--- src/rtl/mul_rs_station_if.sv ---
// Issue, CDB and multiplier-dispatch signal bundle for the MUL reservation station.
// master = issue stage / CDB / multiplier side, slave = the station itself.
interface mul_rs_station_if #(
  parameter int ENTRIES = 2,
  parameter int TAG_W   = 3,
  parameter int DATA_W  = 8
) ();
  localparam int CNT_W = $clog2(ENTRIES + 1);

  logic              iss_valid;
  logic [TAG_W-1:0]  iss_tag;
  logic              iss_qj_pend;
  logic [TAG_W-1:0]  iss_qj;
  logic [DATA_W-1:0] iss_vj;
  logic              iss_qk_pend;
  logic [TAG_W-1:0]  iss_qk;
  logic [DATA_W-1:0] iss_vk;

  logic              cdb_valid;
  logic [TAG_W-1:0]  cdb_tag;
  logic [DATA_W-1:0] cdb_data;

  logic              mul_busy;
  logic              mul_start;
  logic [TAG_W-1:0]  mul_tag;
  logic [DATA_W-1:0] mul_op_a;
  logic [DATA_W-1:0] mul_op_b;

  logic              rs_full;
  logic [CNT_W-1:0]  rs_count;

  modport master (
    output iss_valid, iss_tag, iss_qj_pend, iss_qj, iss_vj,
           iss_qk_pend, iss_qk, iss_vk,
           cdb_valid, cdb_tag, cdb_data, mul_busy,
    input  mul_start, mul_tag, mul_op_a, mul_op_b, rs_full, rs_count
  );

  modport slave (
    input  iss_valid, iss_tag, iss_qj_pend, iss_qj, iss_vj,
           iss_qk_pend, iss_qk, iss_vk,
           cdb_valid, cdb_tag, cdb_data, mul_busy,
    output mul_start, mul_tag, mul_op_a, mul_op_b, rs_full, rs_count
  );
endinterface

--- src/rtl/mul_rs_station.sv ---
// Tomasulo reservation station in front of the multiplier: issue, CDB wakeup, oldest-ready dispatch.
// Define MUL_RS_FWD_EN to let a same-cycle CDB wakeup feed dispatch directly.
module mul_rs_station #(
  parameter int ENTRIES = 2,
  parameter int TAG_W   = 3,
  parameter int DATA_W  = 8
) (
  input  logic             clk,
  input  logic             rst,
  mul_rs_station_if.slave  bus
);
  localparam int CNT_W = $clog2(ENTRIES + 1);
  localparam int IDX_W = (ENTRIES > 1) ? $clog2(ENTRIES) : 1;

  typedef struct packed {
    logic [TAG_W-1:0]  tag;
    logic              qj_pend;
    logic [TAG_W-1:0]  qj;
    logic [DATA_W-1:0] vj;
    logic              qk_pend;
    logic [TAG_W-1:0]  qk;
    logic [DATA_W-1:0] vk;
  } entry_t;

  // Occupancy and dispatch outputs carry reset; the entry payload does not.
  logic [ENTRIES-1:0] busy;
  logic [CNT_W-1:0]   count;
  entry_t             ent [ENTRIES];
  // age = number of older entries still resident; 0 is the oldest.
  logic [CNT_W-1:0]   age [ENTRIES];

  logic               start_q;
  logic [TAG_W-1:0]   tag_q;
  logic [DATA_W-1:0]  op_a_q;
  logic [DATA_W-1:0]  op_b_q;

  logic [ENTRIES-1:0] wake_j;
  logic [ENTRIES-1:0] wake_k;
  logic [ENTRIES-1:0] ready;

  logic               sel_found;
  logic [IDX_W-1:0]   sel_idx;
  logic [CNT_W-1:0]   sel_age;
  logic               free_found;
  logic [IDX_W-1:0]   free_idx;

  logic               full;
  logic               issue;
  logic               dispatch;
  logic [DATA_W-1:0]  disp_a;
  logic [DATA_W-1:0]  disp_b;
  logic               cap_j;
  logic               cap_k;
  entry_t             new_ent;
  logic [CNT_W-1:0]   new_age;

  // Snoop and readiness per entry.
  always_comb begin
    // NOTE: every always_comb output gets a default first so no path can infer a latch.
    wake_j = '0;
    wake_k = '0;
    ready  = '0;
    for (int i = 0; i < ENTRIES; i++) begin
      wake_j[i] = busy[i] && bus.cdb_valid && ent[i].qj_pend && (ent[i].qj == bus.cdb_tag);
      wake_k[i] = busy[i] && bus.cdb_valid && ent[i].qk_pend && (ent[i].qk == bus.cdb_tag);
`ifdef MUL_RS_FWD_EN
      ready[i]  = busy[i] && (!ent[i].qj_pend || wake_j[i]) && (!ent[i].qk_pend || wake_k[i]);
`else
      ready[i]  = busy[i] && !ent[i].qj_pend && !ent[i].qk_pend;
`endif
    end
  end

  // Oldest ready entry; ages are unique among busy entries, so the first strict minimum wins.
  always_comb begin
    sel_found = 1'b0;
    sel_idx   = '0;
    sel_age   = '0;
    for (int i = 0; i < ENTRIES; i++) begin
      if (ready[i] && (!sel_found || (age[i] < sel_age))) begin
        sel_found = 1'b1;
        sel_idx   = IDX_W'(i);
        sel_age   = age[i];
      end
    end
  end

  // Lowest-index free entry, scanned from the top so the lowest index is written last.
  always_comb begin
    free_found = 1'b0;
    free_idx   = '0;
    for (int i = ENTRIES - 1; i >= 0; i--) begin
      if (!busy[i]) begin
        free_found = 1'b1;
        free_idx   = IDX_W'(i);
      end
    end
  end

  // A slot freed by this edge's dispatch is only offered to issue on the next edge.
  assign full     = !free_found;
  assign issue    = bus.iss_valid && !full;
  assign dispatch = sel_found && !bus.mul_busy;

  always_comb begin
    disp_a = ent[sel_idx].vj;
    disp_b = ent[sel_idx].vk;
`ifdef MUL_RS_FWD_EN
    if (wake_j[sel_idx]) disp_a = bus.cdb_data;
    if (wake_k[sel_idx]) disp_b = bus.cdb_data;
`endif
  end

  // Issue-time capture closes the window where the producer broadcasts while its consumer issues.
  always_comb begin
    cap_j           = bus.cdb_valid && bus.iss_qj_pend && (bus.iss_qj == bus.cdb_tag);
    cap_k           = bus.cdb_valid && bus.iss_qk_pend && (bus.iss_qk == bus.cdb_tag);
    new_ent.tag     = bus.iss_tag;
    new_ent.qj      = bus.iss_qj;
    new_ent.qk      = bus.iss_qk;
    new_ent.qj_pend = bus.iss_qj_pend && !cap_j;
    new_ent.qk_pend = bus.iss_qk_pend && !cap_k;
    new_ent.vj      = cap_j ? bus.cdb_data : bus.iss_vj;
    new_ent.vk      = cap_k ? bus.cdb_data : bus.iss_vk;
    // Youngest position counts survivors after this edge's dispatch leaves.
    new_age         = count - CNT_W'(dispatch);
  end

  always_ff @(posedge clk or posedge rst) begin
    // NOTE: sequential state uses non-blocking assignments so every register samples pre-edge values.
    if (rst) begin
      busy    <= '0;
      count   <= '0;
      start_q <= 1'b0;
      tag_q   <= '0;
      op_a_q  <= '0;
      op_b_q  <= '0;
    end else begin
      start_q <= dispatch;
      if (dispatch) begin
        tag_q  <= ent[sel_idx].tag;
        op_a_q <= disp_a;
        op_b_q <= disp_b;
      end
      for (int i = 0; i < ENTRIES; i++) begin
        if (dispatch && (sel_idx == IDX_W'(i))) busy[i] <= 1'b0;
        if (issue && (free_idx == IDX_W'(i)))   busy[i] <= 1'b1;
      end
      count <= count + CNT_W'(issue) - CNT_W'(dispatch);
    end
  end

  // NOTE: payload storage is not reset; busy gates every use, so stale contents are never observed.
  always_ff @(posedge clk) begin
    for (int i = 0; i < ENTRIES; i++) begin
      if (issue && (free_idx == IDX_W'(i))) begin
        ent[i] <= new_ent;
        age[i] <= new_age;
      end else begin
        if (wake_j[i]) begin
          ent[i].qj_pend <= 1'b0;
          ent[i].vj      <= bus.cdb_data;
        end
        if (wake_k[i]) begin
          ent[i].qk_pend <= 1'b0;
          ent[i].vk      <= bus.cdb_data;
        end
        if (dispatch && (age[i] > sel_age)) age[i] <= age[i] - CNT_W'(1);
      end
    end
  end

  assign bus.mul_start = start_q;
  assign bus.mul_tag   = tag_q;
  assign bus.mul_op_a  = op_a_q;
  assign bus.mul_op_b  = op_b_q;
  assign bus.rs_full   = full;
  assign bus.rs_count  = count;

  count_matches_busy: assert property (@(posedge clk) disable iff (rst)
    count == CNT_W'($countones(busy)));

endmodule

--- src/flat_wrapper.sv ---
// flat-port wrapper written by rule: the top's interface ports become plain ports
module mul_rs_station_flat 
#(
  parameter int ENTRIES = 2,
  parameter int TAG_W   = 3,
  parameter int DATA_W  = 8
)
  (clk, rst, bus_iss_valid, bus_iss_tag, bus_iss_qj_pend, bus_iss_qj, bus_iss_vj, bus_iss_qk_pend, bus_iss_qk, bus_iss_vk, bus_cdb_valid, bus_cdb_tag, bus_cdb_data, bus_mul_busy, bus_mul_start, bus_mul_tag, bus_mul_op_a, bus_mul_op_b, bus_rs_full, bus_rs_count);
  mul_rs_station_if #(.ENTRIES(ENTRIES), .TAG_W(TAG_W), .DATA_W(DATA_W)) bus_i ();
  input  logic clk;
  input  logic rst;
  input wire logic [$bits(bus_i.iss_valid)-1:0] bus_iss_valid;
  input wire logic [$bits(bus_i.iss_tag)-1:0] bus_iss_tag;
  input wire logic [$bits(bus_i.iss_qj_pend)-1:0] bus_iss_qj_pend;
  input wire logic [$bits(bus_i.iss_qj)-1:0] bus_iss_qj;
  input wire logic [$bits(bus_i.iss_vj)-1:0] bus_iss_vj;
  input wire logic [$bits(bus_i.iss_qk_pend)-1:0] bus_iss_qk_pend;
  input wire logic [$bits(bus_i.iss_qk)-1:0] bus_iss_qk;
  input wire logic [$bits(bus_i.iss_vk)-1:0] bus_iss_vk;
  input wire logic [$bits(bus_i.cdb_valid)-1:0] bus_cdb_valid;
  input wire logic [$bits(bus_i.cdb_tag)-1:0] bus_cdb_tag;
  input wire logic [$bits(bus_i.cdb_data)-1:0] bus_cdb_data;
  input wire logic [$bits(bus_i.mul_busy)-1:0] bus_mul_busy;
  output wire logic [$bits(bus_i.mul_start)-1:0] bus_mul_start;
  output wire logic [$bits(bus_i.mul_tag)-1:0] bus_mul_tag;
  output wire logic [$bits(bus_i.mul_op_a)-1:0] bus_mul_op_a;
  output wire logic [$bits(bus_i.mul_op_b)-1:0] bus_mul_op_b;
  output wire logic [$bits(bus_i.rs_full)-1:0] bus_rs_full;
  output wire logic [$bits(bus_i.rs_count)-1:0] bus_rs_count;
  assign bus_i.iss_valid = bus_iss_valid;
  assign bus_i.iss_tag = bus_iss_tag;
  assign bus_i.iss_qj_pend = bus_iss_qj_pend;
  assign bus_i.iss_qj = bus_iss_qj;
  assign bus_i.iss_vj = bus_iss_vj;
  assign bus_i.iss_qk_pend = bus_iss_qk_pend;
  assign bus_i.iss_qk = bus_iss_qk;
  assign bus_i.iss_vk = bus_iss_vk;
  assign bus_i.cdb_valid = bus_cdb_valid;
  assign bus_i.cdb_tag = bus_cdb_tag;
  assign bus_i.cdb_data = bus_cdb_data;
  assign bus_i.mul_busy = bus_mul_busy;
  assign bus_mul_start = bus_i.mul_start;
  assign bus_mul_tag = bus_i.mul_tag;
  assign bus_mul_op_a = bus_i.mul_op_a;
  assign bus_mul_op_b = bus_i.mul_op_b;
  assign bus_rs_full = bus_i.rs_full;
  assign bus_rs_count = bus_i.rs_count;
  mul_rs_station #(.ENTRIES(ENTRIES), .TAG_W(TAG_W), .DATA_W(DATA_W)) u_core (.clk(clk), .rst(rst), .bus(bus_i));
endmodule
--- config.mk ---
export PLATFORM = ihp-sg13g2
export DESIGN_NAME = mul_rs_station_flat
export DESIGN_NICKNAME = d
export VERILOG_FILES = /design/src/rtl/mul_rs_station_if.sv /design/src/rtl/mul_rs_station.sv /design/src/flat_wrapper.sv
export SDC_FILE = /design/constraint.sdc
export NUM_CORES = 1
export LEC_CHECK = 0
export ABC_AREA = 1
export BUFFER_PORTS_ARGS = -buffer_cell sg13g2_buf_2
export CAP_MARGIN = 20
export CORE_MARGIN = 20
export CORE_UTILIZATION = 49
export DETAILED_ROUTE_END_ITERATION = 16
export HOLD_SLACK_MARGIN = 0.03
export PLACE_DENSITY = 0.71
export SLEW_MARGIN = 30
export SYNTH_ARGS = -nofsm -noshare
export SYNTH_HDL_FRONTEND = slang
export SYNTH_SLANG_ARGS = --single-unit
--- constraint.sdc ---
create_clock -name clk -period 2.6 [get_ports clk]
set_input_delay 0.65 -clock clk [delete_from_list [all_inputs] [get_ports clk]]
set_output_delay 0.65 -clock clk [all_outputs]
set_load 0.03 [all_outputs]
==> Flow_metrics.wiki, run 1 <==
{| class="wikitable"
! Metric !! Value
|-
| Result of the run || finished, violations left
|-
| Failing checks || fanout limit
|-
| Worst reg2reg path depth || 8
|-
| Area leader, netlist || sg13g2_dfrbpq_1
|-
| Remaining design rule violation count || 0
|-
| Number of placement rows || 32
|-
| Core outline area || ~15,000 um2
|-
| TritonCTS Sinks || 82
|-
| Number of setup buffers added after CTS || 0
|-
| Largest family of logic cells by synthesized area || simple AND/OR/NAND/NOR gates
|-
| Worst hold slack after final layout || between 0.2 and 0.3 ns
|-
| Slowest stage cell on the critical path || sg13g2_dfrbpq_1
|-
| Number of buffers inserted for hold repair after clock tree synthesis || 0
|-
| Via count of the first global-routing pass || 3,881
|-
| CTS tree || done
|-
| Yosys top cell area share || 51.9%
|-
| Destination of the worst register-to-register timing path || u_core.bus.mul_op_b[5]
|-
| Finished Core Util || 60.7%
|-
| Pin count of the biggest net entering global routing || 17
|-
| Count of synthesis-stage warnings from yosys || 1
|-
| Pins over their fanout limit || 1
|-
| Number of nets in the layout || 690
|-
| Worst Min Path Start || u_core.bus.mul_op_a[1]
|-
| Detailed-router iteration count before antenna repair || 4
|-
| Total GRT Usage || between 7 and 8%
|-
| Placed wire-length estimate || around 12,000 um
|-
| Biggest area contributors in the synthesized netlist || sg13g2_dfrbpq_1 52%, sg13g2_nand2_1 11%, sg13g2_nand3_1 5.6%
|-
| Share of synthesized cell area in and, or, nand and nor gates || between 20% and 30%
|-
| RSZ-0062 raised after global routing || false
|-
| Max Buffers Root-to-Sink || 2
|-
| Detail-routed net length per standard cell || approximately 23 um
|-
| Count of unique library cells instantiated by Yosys || 25
|-
| Detailed-routing wirelength on Metal2 || a little under 8000 um
|-
| Cts bufs inserted || 17
|-
| Vias per inst || ~5.5
|-
| Via count of the routed design || approximately 3,600
|-
| Top-Level Pins || between 60 and 70
|-
| Worst Tran Pin Value || 0.571 ns
|-
| Share of cells above drive strength 1 || around 15%
|-
| Category of the worst setup path launch point || flip-flop
|-
| Number of well taps || 0
|-
| Horizontal die dimension || between 150 and 200 um
|-
| Crit path time final || 1.52 ns
|-
| Final ANT Viol Nets || 0
|-
| Mux contribution to synthesized area || 3.51%
|-
| CP cell instances || nand2_1 -> inv_1 -> buf_2
|-
| Area growth from synthesis to layout || 18.8%
|-
| Iter 0 DRT Violations || approximately 160
|-
| Full die area || about 27,000 um2
|-
| Diode insertion count for antenna repair || 0
|-
| Most frequently used flop master after synthesis || sg13g2_dfrbpq_1
|-
| CTS clock-pin slew for the worst setup and hold paths || around 0.04 ns
|-
| Fraction of the yosys area taken by sequential cells || 51.9%
|-
| Insertion delay to the later sink of the worst-skew pair || between 0.3 and 0.4 ns
|-
| Number of failing hold endpoints at the final stage || 0
|-
| Wire length of the first global-routing pass || approximately 24,000 um
|-
| Y dimension of the die || between 150 and 200 um
|-
| Count of input and output buffers || 65
|-
| Total power per unit cell area || between 500 and 600 nW/um2
|-
| Worst R2R Setup Slack || around 1.1 ns
|-
| TNS Setup || 0 ns
|-
| Period Utilization, post-route || between 50 and 60%
|-
| Leakage component of the power || 419 nW
|-
| Cell area after synthesis || just under 8000 um2
|-
| Syn_area_per_cell || between 15 and 20 um2
|-
| Compound-Gate Fraction of Synth Area || about 11%
|-
| Worst hold endpoint || u_core.bus.mul_op_a[1]
|-
| Number of instances in the synthesized netlist || slightly below 500
|-
| Count of state elements after synthesis || 82
|-
| Cell at the root of the clock tree || sg13g2_buf_4
|-
| Effective utilization at floorplan || between 50% and 60%
|-
| Critical path capture point type || primary output
|-
| Path class of the lowest-slack min-delay path || flip-flop to flip-flop
|-
| Biggest fanout along the worst timing path || 7
|-
| Xor/xnor cell area share of the yosys netlist || 3.94%
|-
| Final Wtd Congestion || ~0.5
|-
| Worst vdd rail ir drop || roughly 7.0 mV
|-
| Routed wire length || between 15,000 and 20,000 um
|-
| Total overflow reported by the global router || 0
|-
| Clk_skew || 0.00328 ns
|-
| Total of endpoints with negative setup slack in the final report || 0
|-
| Maximum capacitance violations || 0
|-
| Normalized max-slew margin || 77.2%
|-
| Critical Path AT || roughly 0.87 ns
|-
| Maximum clock rate || about 660 MHz
|-
| Slowest cell delay on critical path || between 0.2 and 0.3 ns
|-
| Final Slew Violations || 0
|-
| Number of antenna violations at the first check in global routing || 0
|-
| Worst Path Required || between 1.5 and 2 ns
|-
| Origin of the critical flop-to-flop path || u_core.busy[0]
|-
| Metal4 wire length || slightly below 400 um
|-
| Setup CP Type || flip-flop to primary output
|-
| Sum of Metal3 wire segment lengths after detailed routing || around 6800 um
|-
| Number of H-tree branching levels || 4
|-
| WHS Path Cells || 2
|-
| Total of cells resized after clock tree synthesis || 0
|}
## cells in the mapped netlist, types with 2 or more instances
cell type        number
sg13g2_nand2_1      114
sg13g2_dfrbpq_1      82
sg13g2_nand3_1       48
sg13g2_inv_1         47
sg13g2_a22oi_1       35
sg13g2_a21oi_1       32
sg13g2_nor2_1        24
sg13g2_o21ai_1       22
sg13g2_mux2_1        15
sg13g2_xor2_1        15
sg13g2_nand2b_1      10
sg13g2_buf_2          8
sg13g2_buf_4          8
sg13g2_xnor2_1        6
sg13g2_buf_8          4
sg13g2_nand2_2        4
sg13g2_nor2_2         4
sg13g2_nor2b_1        3
sg13g2_and2_1         2
sg13g2_buf_1          2
sg13g2_inv_4          2
sg13g2_nor3_1         2
## final cells by class
class,count,area [um2]
Clock buffer,17,392
Timing Repair Buffer,101,871
Inverter,50,285
Fill cell,813,5950
Multi-Input combinational cell,337,3140
Sequential cell,82,4020
Clock inverter,14,76.2
Tie cell,58,421
## flip-flops by register name, summed over array words and instances, names as in the netlist
signal and count:
u_core.ent 54, u_core.bus.mul_op_a 8, u_core.bus.mul_op_b 8, u_core.age 4, u_core.bus.mul_tag 3, u_core.bus.rs_count 2
u_core.busy 2, u_core.bus.mul_start 1
## where the power goes
| group | switching, mW | internal, mW | total, mW |
|---|---|---|---|
| Combinational | 0.857 | 0.585 | 1.44 |
| Clock | 0.345 | 0.480 | 0.825 |
| Sequential | 0.246 | 2.57 | 2.81 |
## cells in the final DEF, fill, tap and decap left out, types with 3 or more instances in the layout
master,instances
sg13g2_a22oi_1,35
sg13g2_xor2_1,15
sg13g2_nand2_1,114
sg13g2_nor2_1,24
sg13g2_mux2_1,15
sg13g2_tiehi,58
sg13g2_buf_2,67
sg13g2_inv_1,61
sg13g2_nand2b_1,10
sg13g2_nand3_1,48
sg13g2_nor2b_1,3
sg13g2_nand2_2,4
sg13g2_dfrbpq_1,82
sg13g2_a21oi_1,32
sg13g2_xnor2_1,6
sg13g2_o21ai_1,22
sg13g2_nor2_2,4
sg13g2_buf_8,17
sg13g2_buf_1,33
## critical path: cells and delay by family (launching register included)
kind	cells	cell delay, ns
and+or+nand+nor	1	0.08
buffers and inverters	2	0.20
DFF	1	0.26
## stage by stage
stage	cell area, um2	instances	total power, mW	setup WS (ns)
4_1_cts	9200	659	5.10	1.07
5_1_grt	9200	659	5.36	0.909
2_1_floorplan	8160	549	3.82	1.16
3_5_place_dp	8730	628	4.26	0.764
3_3_place_gp	8730	628	4.22	0.798
6_report	9200	659	5.08	1.08
## how the worst max path moves through the flow
stage,start,slack (ns),cells past startpoint,endpoint
2_1_floorplan,bus_cdb_tag[2],1.16,9,u_core.ent[0][0]
5_1_grt,u_core.busy[0],0.91,8,u_core.bus.mul_op_b[5]
6_report,u_core.busy[0],1.08,3,bus_rs_full
4_1_cts,u_core.busy[0],1.07,3,bus_rs_full
3_5_place_dp,bus_iss_valid,0.76,7,u_core.ent[1][21]
3_3_place_gp,bus_iss_valid,0.80,7,u_core.ent[1][21]
## per-layer routing
metal   GRT usage, %  vias up  part of all wire, %
Metal1             -     1951                    -
Metal2          18.6     1580                   52
Metal3          12.5       84                   45
Metal4         0.276        0                  2.6
Metal5             0        -                    0
## cells by family after synthesis
logic type,count (synthesis)
AOI/OAI and AO/OA,89
muxes,15
buffers and inverters,72
xor gates and xnor gates,21
other,1
and+or+nand+nor,212
DFF,82
(Power assumes the default switching activity.)
==> run 2, diff against run 1 <==
- PLACE_DENSITY: 0.71 -> 0.74
- clock period: 2.6 -> 1.3 ns (I/O delays scaled with it)
==> Flow_metrics.wiki, run 2 (synthesis results as in run 1) <==
{| class="wikitable"
! Metric !! Value
|-
| Final Power || 10.3 mW (was 5.08 mW)
|-
| Pins over their fanout limit || 1 (unchanged)
|-
| Period Utilization, post-route || 92.7%
|-
| Via count of the routed design || 3,710 (was 3,615)
|-
| Cts bufs inserted || 17 (unchanged)
|-
| Detail-routed net length per standard cell || 23.3 um (was 22.9 um)
|-
| Maximum capacitance violations || 0 (unchanged)
|-
| Via count of the first global-routing pass || 3,769 (was 3,881)
|-
| Worst vdd rail ir drop || 15.0 mV (was 6.98 mV)
|-
| Worst Path Required || 0.98 ns (was 1.95 ns)
|-
| Normalized max-slew margin || 90.7% (was 77.2%)
|-
| Remaining design rule violation count || 0 (unchanged)
|-
| Number of antenna violations at the first check in global routing || 0 (unchanged)
|-
| Path class of the lowest-slack min-delay path || primary input to flip-flop (was flip-flop to flip-flop)
|-
| Pin count of the biggest net entering global routing || 17 (unchanged)
|-
| Critical path capture point type || primary output (unchanged)
|-
| Wire length of the first global-routing pass || 24,800 um (was 24,300 um)
|-
| TNS Setup || 0 ns (unchanged)
|-
| Total GRT Usage || 7.84% (was 7.64%)
|-
| Final Wtd Congestion || 0.508 (was 0.502)
|-
| Top-Level Pins || 66 (unchanged)
|-
| Commonest non-fill, non-tap cell in the layout || sg13g2_nand2_1 (unchanged)
|-
| Number of placement rows || 32 (unchanged)
|-
| Diode insertion count for antenna repair || 0 (unchanged)
|-
| Routed wire length || 15,500 um (was 15,100 um)
|-
| Crit path time final || 1.21 ns
|-
| Number of H-tree branching levels || 4 (unchanged)
|-
| Total power per unit cell area || 1100 nW/um2 (was 552 nW/um2)
|-
| Category of the worst setup path launch point || flip-flop (unchanged)
|-
| Failing checks || fanout limit (unchanged)
|-
| Clk_skew || 0.00566 ns (was 0.00328 ns)
|-
| Insertion delay to the later sink of the worst-skew pair || 0.33 ns (was 0.34 ns)
|-
| CTS clock-pin slew for the worst setup and hold paths || 0.04 ns (about the same)
|-
| Result of the run || finished, violations left (unchanged)
|-
| Number of flip-flops in the largest register || 54 (unchanged)
|-
| Critical Path AT || 0.88 ns (was 0.87 ns)
|-
| Cell at the root of the clock tree || sg13g2_buf_4 (unchanged)
|-
| Full die area || 27,500 um2 (unchanged)
|-
| Number of failing hold endpoints at the final stage || 0 (unchanged)
|-
| Final Slew Violations || 0 (unchanged)
|-
| Power Internal || 7.36 mW (was 3.63 mW)
|-
| Most used cells in the layout excluding fill and tap cells || 114 x sg13g2_nand2_1, 82 x sg13g2_dfrbpq_1, 81 x sg13g2_buf_2 (was 114 x sg13g2_nand2_1, 82 x sg13g2_dfrbpq_1, 67 x sg13g2_buf_2)
|-
| Final ANT Viol Nets || 0 (unchanged)
|-
| Share of cells above drive strength 1 || 17.6% (was 14.6%)
|-
| Leakage component of the power || 408 nW (was 419 nW)
|-
| Flop pwr share || 54.4% (was 55.4%)
|-
| Logic gate share of total power || 29.5% (was 28.4%)
|-
| Switching power as a share of total power || 28.6% (was 28.5%)
|-
| Detailed-router iteration count before antenna repair || 4 (unchanged)
|-
| Setup CP Type || flip-flop to primary output (unchanged)
|-
| Worst Setup Slack post-DPL || 0.0295 ns (was 0.764 ns)
|-
| CTS tree || done (unchanged)
|-
| Total of endpoints with negative setup slack in the final report || 0 (unchanged)
|-
| Effective utilization at floorplan || 51.1% (unchanged)
|-
| Y dimension of the die || 166 um (unchanged)
|-
| Number of filler instances in the final layout || 833 (was 813)
|-
| Number of nets in the layout || 697 (was 690)
|-
| Area growth from synthesis to layout || 20.4% (was 18.8%)
|-
| Number of well taps || 0 (unchanged)
|-
| Max Buffers Root-to-Sink || 2 (unchanged)
|-
| Sequential cell area || 4020 um2 (unchanged)
|-
| Fraction of power consumed by the clock network || 16.0% (was 16.2%)
|-
| Maximum clock rate || about 830 MHz
|-
| Iter 0 DRT Violations || 158 (was 156)
|-
| Core outline area || 15,200 um2 (unchanged)
|-
| Horizontal die dimension || 166 um (unchanged)
|-
| TritonCTS Sinks || 82 (unchanged)
|-
| Setup slack of the critical path after layout || 0.0946 ns (was 1.08 ns)
|-
| Biggest fanout along the worst timing path || 6 (was 7)
|-
| Net Sw Power || 2.94 mW (was 1.45 mW)
|-
| Placed wire-length estimate || 12,400 um (was 12,000 um)
|-
| Worst Tran Pin Value || 0.233 ns (was 0.571 ns)
|-
| RSZ-0062 raised after global routing || false (unchanged)
|-
| Vias per inst || 5.57 (was 5.49)
|-
| Combined area of the multi-input logic cells || 3140 um2 (unchanged)
|-
| Register bank with the most flops || u_core.ent (unchanged)
|-
| Count of input and output buffers || 65 (unchanged)
|-
| Total overflow reported by the global router || 0 (unchanged)
|}
-- run 2: changes by cell type in the layout (fill, tap and decap cells not counted), sizes merged --
cell  before  now
buf      118  125
-- run 2: cell type report --
cell class                 instances  area share (%)
clock buffer                      17            4.20
clock inverter                    14           0.817
inverter                          50            3.05
multi-input combinational        337            33.7
sequential                        82            43.1
tie                               58            4.51
timing repair buffer             108            10.7
-- run 2: path summary, 6_finish.rpt --
path                                             start                      to  depth (start not counted)  slack, ns
min in group asynchronous                          rst  u_core.bus.mul_op_a[2]                          2       0.38
max in group asynchronous                          rst   u_core.bus.mul_tag[2]                          3       0.72
worst min-delay path                     bus_iss_qk[1]        u_core.ent[1][9]                          3       0.18
worst max register to register        u_core.age[1][1]  u_core.bus.mul_op_a[0]                          8       0.13
worst max-delay path                    u_core.busy[0]             bus_rs_full                          4       0.09
worst min register to register  u_core.bus.mul_op_b[2]  u_core.bus.mul_op_b[2]                          2       0.30
-- run 2: routing by layer --
| layer | GRT usage [%] | part of all wire, % | vias up | wire length [um] |
|---|---|---|---|---|
| Metal1 | - | - | 1967 | - |
| Metal3 | 11.9 | 43 | 81 | 6650 |
| Metal4 | 0.276 | 3.9 | 0 | 611 |
| Metal5 | 0 | 0 | - | 0 |
| Metal2 | 20.2 | 53 | 1662 | 8270 |
-- run 2: power by group through the flow --
| stage | Combinational [mW] | Clock [mW] | Sequential (mW) |
|---|---|---|---|
| global placement | 2.91 | 0 | 5.61 |
| detailed placement | 3.01 | 0 | 5.64 |
| floorplan | 1.84 | 0 | 5.81 |
| global route | 3.38 | 1.76 | 5.70 |
| finish | 3.04 | 1.65 | 5.61 |
| CTS | 3.02 | 1.68 | 5.61 |
-- run 2: worst max-delay path: stages, from the launching register on --
cell	delay, ns
sg13g2_dfrbpq_1	0.18
sg13g2_buf_2	0.11
sg13g2_nand2_1	0.08
sg13g2_inv_1	0.06
sg13g2_buf_2	0.12
-- run 2: through the flow --
stage          cell area [um2]  hold WS (ns)  instances  utilization (%)
6_report                  9330         0.181        666             61.6
4_1_cts                   9300         0.166        662             61.3
3_3_place_gp              8830         0.283        631             58.2
2_1_floorplan             8160         0.276        549                -
5_1_grt                   9330         0.155        666             61.6
3_5_place_dp              8830         0.287        631             58.2
-- run 2: repair_timing --
item                                    in CTS  in global routing
endpoints found under the setup margin       0                  9
setup buffers                                0                  4
hold buffers                                 0                  0
gates resized for setup                      0                  2
==> run 3, diff against run 2 <==
- PLACE_DENSITY: 0.74 -> 0.71
- clock period: 1.3 -> 1.43 ns (I/O delays scaled with it)
==> Flow_metrics.wiki, run 3 (synthesis results as in run 1) <==
{| class="wikitable"
! Metric !! Value
|-
| Worst Tran Pin Value || 0.250 ns (was 0.233 ns)
|-
| Final Wtd Congestion || 0.508 (unchanged)
|-
| Max Buffers Root-to-Sink || 2 (unchanged)
|-
| Final Slew Violations || 0 (unchanged)
|-
| Area growth from synthesis to layout || 19.5% (was 20.4%)
|-
| Category of the worst setup path launch point || flip-flop (unchanged)
|-
| Horizontal die dimension || 166 um (unchanged)
|-
| Vias per inst || 5.45 (was 5.57)
|-
| Final ANT Viol Nets || 0 (unchanged)
|-
| Critical path depth || 7 (was 4)
|-
| Count of buffer and inverter cells on the critical path || 2 (was 3)
|-
| Worst hold endpoint || u_core.ent[0][23] (was u_core.ent[1][9])
|-
| Via count of the routed design || 3,620 (was 3,710)
|-
| Remaining design rule violation count || 0 (unchanged)
|-
| RSZ-0062 raised after global routing || false (unchanged)
|-
| Maximum clock rate || between 700 and 800 MHz
|-
| Number of placement rows || 32 (unchanged)
|-
| Destination of the worst register-to-register timing path || u_core.bus.mul_op_b[1] (was u_core.bus.mul_op_a[0])
|-
| Number of failing hold endpoints at the final stage || 0 (unchanged)
|-
| Total of endpoints with negative setup slack in the final report || 0 (unchanged)
|-
| Number of antenna violations at the first check in global routing || 0 (unchanged)
|-
| Origin of the critical flop-to-flop path || u_core.busy[0] (was u_core.age[1][1])
|-
| Leakage component of the power || 415 nW (was 408 nW)
|-
| Final cell count without fillers || 664 (was 666)
|-
| Gate family responsible for the most delay along the worst path || simple AND/OR/NAND/NOR gates (was buffers and inverters)
|-
| Crit path time final || roughly 1.3 ns
|-
| Finished Core Util || 61.1% (was 61.6%)
|-
| Slowest stage cell on the critical path || sg13g2_dfrbpq_1 (unchanged)
|-
| Routed wire length || 14,800 um (was 15,500 um)
|-
| Number of flip-flops in the largest register || 54 (unchanged)
|-
| Pin count of the biggest net entering global routing || 17 (unchanged)
|-
| Number of setup buffers added after CTS || 0 (unchanged)
|-
| Insertion delay to the later sink of the worst-skew pair || 0.35 ns (was 0.33 ns)
|-
| Result of the run || finished, violations left (unchanged)
|-
| CTS clock-pin slew for the worst setup and hold paths || 0.04 ns (about the same)
|-
| Pins over their fanout limit || 1 (unchanged)
|-
| Clk_skew || 0.00884 ns (was 0.00566 ns)
|-
| Commonest non-fill, non-tap cell in the layout || sg13g2_nand2_1 (unchanged)
|-
| Cts bufs inserted || 17 (unchanged)
|-
| Most used cells in the layout excluding fill and tap cells || 114 x sg13g2_nand2_1, 82 x sg13g2_dfrbpq_1, 76 x sg13g2_buf_2 (was 114 x sg13g2_nand2_1, 82 x sg13g2_dfrbpq_1, 81 x sg13g2_buf_2)
|-
| Period Utilization, post-route || a little under 90%
|-
| Maximum capacitance violations || 0 (unchanged)
|-
| Via count of the first global-routing pass || 3,854 (was 3,769)
|-
| Slowest cell delay on critical path || 0.25 ns (was 0.18 ns)
|-
| Total overflow reported by the global router || 0 (unchanged)
|-
| Total power per unit cell area || 997 nW/um2 (was 1100 nW/um2)
|-
| Total placed cells including tap cells || 633 (was 631)
|-
| Critical Path AT || 1.47 ns (was 0.88 ns)
|-
| Count of input and output buffers || 65 (unchanged)
|-
| Path class of the lowest-slack min-delay path || primary input to flip-flop (unchanged)
|-
| Worst reg2reg path depth || 7 (was 8)
|-
| Register bank with the most flops || u_core.ent (unchanged)
|-
| Worst Setup Slack post-DPL || 0.0409 ns (was 0.0295 ns)
|-
| Full die area || 27,500 um2 (unchanged)
|-
| WHS Path Cells || 3 (unchanged)
|-
| Critical path capture point type || flip-flop (was primary output)
|-
| Detailed-router iteration count before antenna repair || 4 (unchanged)
|-
| Number of well taps || 0 (unchanged)
|-
| Diode insertion count for antenna repair || 0 (unchanged)
|-
| Core outline area || 15,200 um2 (unchanged)
|-
| TNS Setup || 0 ns (unchanged)
|-
| Worst R2R Setup Slack || 0.18 ns (was 0.13 ns)
|-
| Total of cells resized after clock tree synthesis || 0 (unchanged)
|-
| Failing checks || fanout limit (unchanged)
|-
| Cell at the root of the clock tree || sg13g2_buf_4 (unchanged)
|-
| Setup CP Type || flip-flop to flip-flop (was flip-flop to primary output)
|-
| Effective utilization at floorplan || 51.1% (unchanged)
|-
| Total GRT Usage || 7.56% (was 7.84%)
|-
| Number of nets in the layout || 695 (was 697)
|-
| Top-Level Pins || 66 (unchanged)
|-
| Wire length of the first global-routing pass || 23,900 um (was 24,800 um)
|-
| Iter 0 DRT Violations || 157 (was 158)
|-
| Biggest fanout along the worst timing path || 8 (was 6)
|-
| Detail-routed net length per standard cell || 22.3 um (was 23.3 um)
|-
| Setup slack of the critical path after layout || 0.175 ns (was 0.0946 ns)
|-
| Y dimension of the die || 166 um (unchanged)
|-
| TritonCTS Sinks || 82 (unchanged)
|-
| Share of cells above drive strength 1 || 15.8% (was 17.6%)
|-
| Number of H-tree branching levels || 4 (unchanged)
|-
| Worst Min Path Start || bus_iss_qj_pend (was bus_iss_qk[1])
|-
| Worst hold slack after final layout || 0.205 ns (was 0.181 ns)
|-
| Normalized max-slew margin || 90.0% (was 90.7%)
|-
| CP cell instances || inv_1 -> nor3_1 -> nand3_1 -> nand2_2 -> buf_1 -> a21oi_1 -> a22oi_1 (was buf_2 -> nand2_1 -> inv_1 -> buf_2)
|-
| Number of buffers inserted for hold repair after clock tree synthesis || 0 (unchanged)
|-
| CTS tree || done (unchanged)
|-
| Worst Path Required || 1.64 ns (was 0.98 ns)
|-
| Worst vdd rail ir drop || 13.2 mV (was 15.0 mV)
|-
| Placed wire-length estimate || 11,800 um (was 12,400 um)
|}
## run 3: per-stage QoR
| step | instance area [um2] | total power [mW] |
|---|---|---|
| detailed placement | 8790 | 7.76 |
| floorplan | 8160 | 6.95 |
| CTS | 9250 | 9.28 |
| finish | 9250 | 9.23 |
| global placement | 8790 | 7.69 |
| global route | 9250 | 9.75 |
## run 3: worst max-delay path by stage
stage / to / startpoint
after floorplan: u_core.ent[0][0] / bus_cdb_tag[2]
after global placement: u_core.ent[0][1] / bus_cdb_tag[2]
after detailed placement: u_core.ent[1][0] / bus_cdb_tag[2]
after CTS: u_core.bus.mul_op_b[3] / u_core.busy[0]
after global routing: u_core.ent[1][0] / u_core.busy[0]
final: u_core.bus.mul_op_b[1] / u_core.busy[0]
## run 3: power breakdown
| group | total [mW] | internal [mW] | switching [mW] |
|---|---|---|---|
| clock | 1.50 | 0.874 | 0.623 |
| combinational | 2.62 | 1.09 | 1.53 |
| sequential | 5.11 | 4.67 | 0.441 |
| total | 9.23 | 6.63 | 2.60 |
## run 3: cell type report
type | instances | area (um2)
multi-input cells | 337 | 3140
repair buffers | 106 | 924
clock buffers | 17 | 392
fillers | 827 | 5900
inverters | 50 | 285
flip-flops and latches | 82 | 4020
clock inverters | 14 | 76.2
tie cells | 58 | 421
## run 3: routing by layer
metal | track usage, % | wire, um
Metal2 | 18.5 | 7630
Metal3 | 12.4 | 6750
Metal4 | 0.0650 | 435
Metal5 | 0 | 5
## run 3: worst min-delay path, cell delays in order
cell,delay (ns)
sg13g2_buf_2,0.07
sg13g2_nand2_2,0.04
sg13g2_o21ai_1,0.05
